===== src/rtl/ame_pivot_pkg.sv =====
// Shared types for the AME 6x6 pivot scheduler: row count, FSM states, column type.
package ame_pivot_pkg;

  localparam int AME_ROWS      = 6;
  localparam int AME_DATA_BITS = 64;

  typedef enum logic [2:0] {
    ST_IDLE,
    ST_ISSUE,
    ST_WAIT,
    ST_OUT,
    ST_DONE
  } state_t;

  typedef logic [AME_ROWS-1:0][AME_DATA_BITS-1:0] column_t;

endpackage


===== src/rtl/ame_pivot_mat.sv =====
// Six-column coefficient store: write port only honoured while the scheduler idles,
// combinational column read. Contents survive reset.
module ame_pivot_mat
  import ame_pivot_pkg::*;
#(
  parameter int COMP_DATA_BITS     = 64,
  parameter int COMP_DATA_IDX_BITS = 3
) (
  input  logic                                    clk,
  input  logic                                    idle,
  input  logic                                    wr_en,
  input  logic [COMP_DATA_IDX_BITS-1:0]           wr_idx,
  input  logic [AME_ROWS-1:0][COMP_DATA_BITS-1:0] wr_data,
  input  logic [COMP_DATA_IDX_BITS-1:0]           rd_idx,
  output logic [AME_ROWS-1:0][COMP_DATA_BITS-1:0] rd_data
);

  logic [AME_ROWS-1:0][COMP_DATA_BITS-1:0] col_mem [AME_ROWS];
  logic [AME_ROWS-1:0]                     wr_sel;

  // Indices 6 and 7 match no column, so such writes fall away.
  for (genvar gi = 0; gi < AME_ROWS; gi++) begin : g_wr_sel
    assign wr_sel[gi] = idle && wr_en && (wr_idx == COMP_DATA_IDX_BITS'(gi));
  end

  always_ff @(posedge clk) begin
    for (int i = 0; i < AME_ROWS; i++) begin
      if (wr_sel[i]) col_mem[i] <= wr_data;
    end
  end

  always_comb begin
    rd_data = '0;
    for (int i = 0; i < AME_ROWS; i++) begin
      if (rd_idx == COMP_DATA_IDX_BITS'(i)) rd_data = col_mem[i];
    end
  end

endmodule


===== src/rtl/ame_pivot_sched.sv =====
// Sequential pivot scheduler for the AME 6x6 solve. Optional macro AME_PIVOT_PERM_EN
// adds the perm_o row-permutation output.
module ame_pivot_sched
  import ame_pivot_pkg::*;
#(
  parameter int COMP_DATA_BITS     = 64,
  parameter int COMP_DATA_IDX_BITS = 3
) (
  input  logic                                        clk_i,
  input  logic                                        rst_i,
  input  logic                                        col_wr_en_i,
  input  logic [COMP_DATA_IDX_BITS-1:0]               col_wr_idx_i,
  input  logic [AME_ROWS-1:0][COMP_DATA_BITS-1:0]     col_wr_data_i,
  input  logic                                        sched_init_i,
  output logic                                        sched_busy_o,
  output logic                                        sched_done_o,
  output logic                                        sched_singular_o,
  output logic                                        comp_init_o,
  output logic [AME_ROWS-1:0][COMP_DATA_BITS-1:0]     comp_data_o,
  output logic [AME_ROWS-1:0]                         comp_data_mask_o,
  input  logic                                        comp_done_i,
  input  logic [COMP_DATA_BITS-1:0]                   comp_data_i,
  input  logic [COMP_DATA_IDX_BITS-1:0]               comp_data_index_i,
`ifdef AME_PIVOT_PERM_EN
  output logic [AME_ROWS-1:0][COMP_DATA_IDX_BITS-1:0] perm_o,
`endif
  output logic                                        piv_valid_o,
  input  logic                                        piv_ready_i,
  output logic [COMP_DATA_IDX_BITS-1:0]               piv_col_o,
  output logic [COMP_DATA_IDX_BITS-1:0]               piv_row_o,
  output logic [COMP_DATA_BITS-1:0]                   piv_data_o
);

  localparam logic [COMP_DATA_IDX_BITS-1:0] LAST_COL = COMP_DATA_IDX_BITS'(AME_ROWS - 1);

  state_t                                  state_reg, state_next;
  logic [COMP_DATA_IDX_BITS-1:0]           col_cnt_reg;
  logic [AME_ROWS-1:0]                     mask_reg;
  logic                                    singular_reg;
  logic                                    piv_valid_reg;
  logic [COMP_DATA_IDX_BITS-1:0]           piv_col_reg;
  logic [COMP_DATA_IDX_BITS-1:0]           piv_row_reg;
  logic [COMP_DATA_BITS-1:0]               piv_data_reg;
  logic [AME_ROWS-1:0][COMP_DATA_BITS-1:0] col_data;
  logic [AME_ROWS-1:0]                     idx_onehot;
  logic                                    idle, in_cmp, pivot_bad, handshake;

  assign idle       = (state_reg == ST_IDLE);
  assign in_cmp     = (state_reg == ST_ISSUE) || (state_reg == ST_WAIT);
  assign handshake  = (state_reg == ST_OUT) && piv_valid_reg && piv_ready_i;

  // An out-of-range index shifts to zero here, so it never aliases a real row.
  assign idx_onehot = AME_ROWS'(1) << comp_data_index_i;
  assign pivot_bad  = (comp_data_i == '0) || (comp_data_index_i > LAST_COL)
                      || ((mask_reg & idx_onehot) != '0);

  ame_pivot_mat #(
    .COMP_DATA_BITS    (COMP_DATA_BITS),
    .COMP_DATA_IDX_BITS(COMP_DATA_IDX_BITS)
  ) u_mat (
    .clk    (clk_i),
    .idle   (idle),
    .wr_en  (col_wr_en_i),
    .wr_idx (col_wr_idx_i),
    .wr_data(col_wr_data_i),
    .rd_idx (col_cnt_reg),
    .rd_data(col_data)
  );

  always_comb begin
    state_next = state_reg;
    case (state_reg)
      ST_IDLE:  if (sched_init_i) state_next = ST_ISSUE;
      ST_ISSUE,
      ST_WAIT: begin
        if (comp_done_i) state_next = pivot_bad ? ST_DONE : ST_OUT;
        else             state_next = ST_WAIT;
      end
      ST_OUT:   if (handshake) state_next = (col_cnt_reg == LAST_COL) ? ST_DONE : ST_ISSUE;
      ST_DONE:  state_next = ST_IDLE;
      default:  state_next = ST_IDLE;
    endcase
  end

  always_ff @(posedge clk_i) begin
    if (rst_i) begin
      state_reg     <= ST_IDLE;
      col_cnt_reg   <= '0;
      mask_reg      <= '0;
      singular_reg  <= 1'b0;
      piv_valid_reg <= 1'b0;
      piv_col_reg   <= '0;
      piv_row_reg   <= '0;
      piv_data_reg  <= '0;
    end else begin
      state_reg <= state_next;
      case (state_reg)
        ST_IDLE: begin
          if (sched_init_i) begin
            col_cnt_reg  <= '0;
            mask_reg     <= '0;
            singular_reg <= 1'b0;
          end
        end
        ST_ISSUE,
        ST_WAIT: begin
          if (comp_done_i) begin
            piv_col_reg  <= col_cnt_reg;
            piv_row_reg  <= comp_data_index_i;
            piv_data_reg <= comp_data_i;
            if (pivot_bad) singular_reg <= 1'b1;
          end
        end
        ST_OUT: begin
          // Valid is staged one cycle behind the capture to keep the wide
          // comparator result path off the downstream interface.
          if (!piv_valid_reg) begin
            piv_valid_reg <= 1'b1;
          end else if (piv_ready_i) begin
            piv_valid_reg <= 1'b0;
            mask_reg      <= mask_reg | (AME_ROWS'(1) << piv_row_reg);
            col_cnt_reg   <= col_cnt_reg + 1'b1;
          end
        end
        default: ;
      endcase
    end
  end

`ifdef AME_PIVOT_PERM_EN
  for (genvar gi = 0; gi < AME_ROWS; gi++) begin : g_perm
    logic [COMP_DATA_IDX_BITS-1:0] entry_reg;
    always_ff @(posedge clk_i) begin
      if (rst_i || (idle && sched_init_i)) begin
        entry_reg <= COMP_DATA_IDX_BITS'(gi);
      end else if (handshake && (piv_col_reg == COMP_DATA_IDX_BITS'(gi))) begin
        entry_reg <= piv_row_reg;
      end
    end
    assign perm_o[gi] = entry_reg;
  end
`endif

  assign sched_busy_o     = !idle;
  assign sched_done_o     = (state_reg == ST_DONE);
  assign sched_singular_o = singular_reg;
  assign comp_init_o      = (state_reg == ST_ISSUE);
  assign comp_data_o      = in_cmp ? col_data : '0;
  assign comp_data_mask_o = in_cmp ? mask_reg : '0;
  assign piv_valid_o      = piv_valid_reg;
  assign piv_col_o        = piv_col_reg;
  assign piv_row_o        = piv_row_reg;
  assign piv_data_o       = piv_data_reg;

endmodule


===== config.mk =====
export PLATFORM = asap7
export DESIGN_NAME = ame_pivot_sched
export DESIGN_NICKNAME = d
export VERILOG_FILES = /design/src/rtl/ame_pivot_pkg.sv /design/src/rtl/ame_pivot_mat.sv /design/src/rtl/ame_pivot_sched.sv
export SDC_FILE = /design/constraint.sdc
export NUM_CORES = 2
export LEC_CHECK = 0
export BUFFER_PORTS_ARGS = -buffer_cell BUFx2_ASAP7_75t_R
export CAP_MARGIN = 20
export CORE_MARGIN = 1
export CORE_UTILIZATION = 41
export CORNER = TC
export DETAILED_ROUTE_END_ITERATION = 8
export SETUP_SLACK_MARGIN = 30.0
export SLEW_MARGIN = 20
export SYNTH_ARGS = -nofsm -noshare
export SYNTH_HDL_FRONTEND = slang
export SYNTH_SLANG_ARGS = --single-unit

===== constraint.sdc =====
# times in ps, capacitances in fF
create_clock -name clk_i -period 388 [get_ports clk_i]
set_input_delay 58.2 -clock clk_i [delete_from_list [all_inputs] [get_ports clk_i]]
set_output_delay 58.2 -clock clk_i [all_outputs]
set_load 0.5 [all_outputs]

==> run_results.csv <==
group,metric,value,unit
status,status,"finished, violations left",
status,violations,"negative setup slack",
placement,gp_congestion,0.5721,
timing,hold_violations,0,
placement,place_area,0.001517,mm^2
synthesis,ys_warn_count,1,
setup_path,rr_endpoint,"u_mat.col_mem[5][198]",
synthesis,synth_seq_area_share,47.91,%
routing,wl_m2,15.48,mm
timing,fmax,1958,MHz
placement,io_buffers,924,
floorplanning,rows,220,
routing,route.m3.wl,19.13,mm
routing,viasPerCell,7.871,
hold_path,min_from,"col_wr_data_i[297]",
setup_path,crit_fanout,42,
floorplanning,ios,925,
floorplanning,core,0.003535,mm^2
synthesis,ys_types,31,
hold_path,holdPathStages,5,
placement,place_ws,-12.67,ps
power_and_ir_drop,peakVddDrop,9.283,mV
timing,period_minus_slack,510.7,ps
grt,grt_pass1_vias,97110,
grt,grt_use_total,11.95,%
finish,area_delta_synth_final,21.33,%
setup_path,cp.required,330,ps
floorplanning,die-area,0.003787,mm^2
timing,worstMarginPinSlew,195.2,ps
timing,setup_ws,-122.7,ps
power_and_ir_drop,p_per_area,20180,mW/mm^2
power_and_ir_drop,sw_frac_of_total,28.67,%
timing,finalSetupViolCount,420,
routing,vias,106600,
clock_tree,cts-root-buf,"BUFx16f",
finish,diodes,0,
finish,fin_area,0.001764,mm^2
hold_path,hold_end,"u_mat.col_mem[0][297]",
grt,grt_max_degree,77,
grt,grt_overflow,0,
setup_path,path_class,"reg -> out",
power_and_ir_drop,leakage,1.643,uW
routing,ant_nets,0,
synthesis,syn_nets,10570,
synthesis,synth.avg_cell_area,0.1438,um^2
routing,drt_iter0_drc,2261,
clock_tree,htreeDepth,4,
routing,post_drt_wl_per_cell,2.923,um
clock_tree,cts_tree,"built",
synthesis,ys_ff_latch,2388,
power_and_ir_drop,p_comb_share,31.0,%
clock_tree,clk_path_buf_depth,4,
setup_path,reg2reg_from,"state_reg[1]",
finish,layout.nets,13230,
finish,drive_gt1_share,34.18,%
clock_tree,clkTransAtPathRegs,18,ps
synthesis,synthCells,10110,
power_and_ir_drop,pwr-share-seq,48.9,%
timing,slew_viol_final,0,
power_and_ir_drop,clkPwrFrac,20.1,%
routing,first_pass_iters,5,
placement,hpwlAfterDp,26.13,mm
floorplanning,start_util,41.12,%
setup_path,reg2reg_slack,-8,ps
setup_path,critical_path_arrival,453,ps
finish,num-fill-cells,16330,
routing,drc,0,
routing,wl_m4,3.914,mm
timing,finalClockSkew,10.74,ps
power_and_ir_drop,p_sw,10200,uW
timing,rsz0062_at_grt,"yes",
setup_path,ff2ff_path_depth,7,
job,max-cap-violations,0,
floorplanning,die_w,61.54,um
finish,largest_register_ffs,2304,
routing,wl,39.58,mm
setup_path,end_kind,"output pin",
timing,period_share,131.6,%
clock_tree,clk_latency,122,ps
floorplanning,dieHeight,61.54,um
timing,holdWs,26.28,ps
hold_path,hold_path_class,"in -> reg",
synthesis,synth_area,0.001454,mm^2
setup_path,startpoint_type,"flip-flop",
grt,grt_pass1_wl,57.62,mm
power_and_ir_drop,internal-power,25380,uW
timing,slew_headroom,38.99,%
clock_tree,clkSinkCount,2388,
clock_tree,cts_buffers,139,
[layout make-up]
type                       instances  area [um^2]  area share [%]
sequential                      2388        696.4           39.48
multi-input combinational       6777        665.4           37.73
timing repair buffer            3371        297.2           16.85
clock buffer                     216        76.06           4.313
tap                              662        19.30           1.095
clock inverter                    31        4.928          0.2794
inverter                          97        4.301          0.2439
[Yosys cell counts]
cell      count  area, um^2
AND2x2      249       21.78
AND3x1      154       13.47
AND4x1        8      0.8165
AND5x1        1      0.1166
AND5x2        5       1.458
AO211x2       2      0.4666
AO21x1     2310       202.1
AO32x1        3      0.3499
AOI21x1       4      0.4666
BUFx12f     111       29.13
BUFx2       399       29.09
BUFx3       329       28.78
BUFx4f        5      0.5832
BUFx6f        4      0.5832
DFFHQNx1   2388       696.3
INVx1        97       4.243
NAND2x1      75       6.561
NAND3x1       1      0.1604
NOR2x1     2451       214.4
NOR3x1        4      0.6415
OA211x2      72       8.398
OA21x2        9      0.9185
OA22x2      369       53.80
OA33x2       60       8.748
OAI21x1       3      0.3499
OAI22x1     724       105.6
OR2x2         1     0.08748
OR3x1       254       22.22
OR4x1        13       1.327
OR5x1         4      0.4666
XOR2x2        1      0.1604
[per-layer routing]
| metal | GRT usage (%) | part of all wire, % |
|---|---|---|
| M7 | 0 | 0 |
| M6 | 0 | 0.0025 |
| M5 | 1.932 | 2.7 |
| M4 | 3.023 | 9.9 |
| M3 | 24.60 | 48 |
| M2 | 28.67 | 39 |
[placed cells by master (no fill, tap or decap), drive strengths merged]
cell / instances
AND2: 249
AND3: 154
AND4: 8
AND5: 6
AO21: 2310
AO211: 2
AO32: 3
AOI21: 4
BUF: 3587
CKINVDC: 8
DFFHQN: 2388
INV: 120
NAND2: 75
NAND3: 1
NOR2: 2451
NOR3: 4
OA21: 9
OA211: 72
OA22: 369
OA33: 60
OAI21: 3
OAI22: 724
OR2: 1
OR3: 254
OR4: 13
OR5: 4
XOR2: 1
[logic make-up (layout without fill, tap and decap cells)]
| family | after synthesis | in the layout | share of synthesized area [%] |
|---|---|---|---|
| compound gates | 3556 | 3556 | 26.22 |
| xor+xnor | 1 | 1 | 0.01103 |
| buf+inv | 945 | 3715 | 6.357 |
| flops | 2388 | 2388 | 47.91 |
| simple gates | 3220 | 3220 | 19.51 |
[metrics by stage]
stage          util [%]  setup TNS, ps  power, uW  std cells
2_1_floorplan         -              0      25870      10110
3_3_place_gp      42.91         -77.29      27910      11350
3_5_place_dp      42.91         -56.31      28060      11350
4_1_cts           49.51         -47693      35570      13490
5_1_grt           49.89         -52760      36580      13540
6_report          49.89         -41500      35590      13540
[critical path, cell delays in order (launching register included)]
cell and delay, ps:
DFFHQNx2 64, BUFx3 25, INVx3 10, OR3x1 25
BUFx6f 31, BUFx16f 33, OA22x2 41, AND3x1 30
NOR2x1 13, BUFx3 21
[timing repair]
item                       4_1_cts  5_1_grt
setup endpoints to repair     1081     2184
setup buffers                   32       34
gates cloned                    18       18
hold endpoints to repair      2385        0
pin swaps                       92       97
resized for setup              224      183
hold buffers                  1840        0
[worst max-delay path by stage]
stage	endpoint	slack, ps	from	cells past startpoint
after global placement	comp_data_o[15]	-16	col_cnt_reg[1]	9
after CTS	comp_data_o[15]	-135	col_cnt_reg[1]	10
after detailed placement	comp_data_o[15]	-13	col_cnt_reg[1]	9
after floorplan	comp_data_o[172]	50	col_cnt_reg[0]	9
after global routing	comp_data_o[328]	-141	col_cnt_reg[2]	10
final	comp_data_o[50]	-123	col_cnt_reg[2]	9
[power groups by stage]
| stage | combinational [uW] | clock (uW) | sequential [uW] |
|---|---|---|---|
| finish | 11000 | 7150 | 17400 |
| floorplan | 8510 | 0 | 17400 |
| global placement | 10300 | 0 | 17600 |
| CTS | 11000 | 7200 | 17400 |
| detailed placement | 10400 | 0 | 17700 |
| global route | 11600 | 7410 | 17600 |
Power figures use the tool's default switching activity.
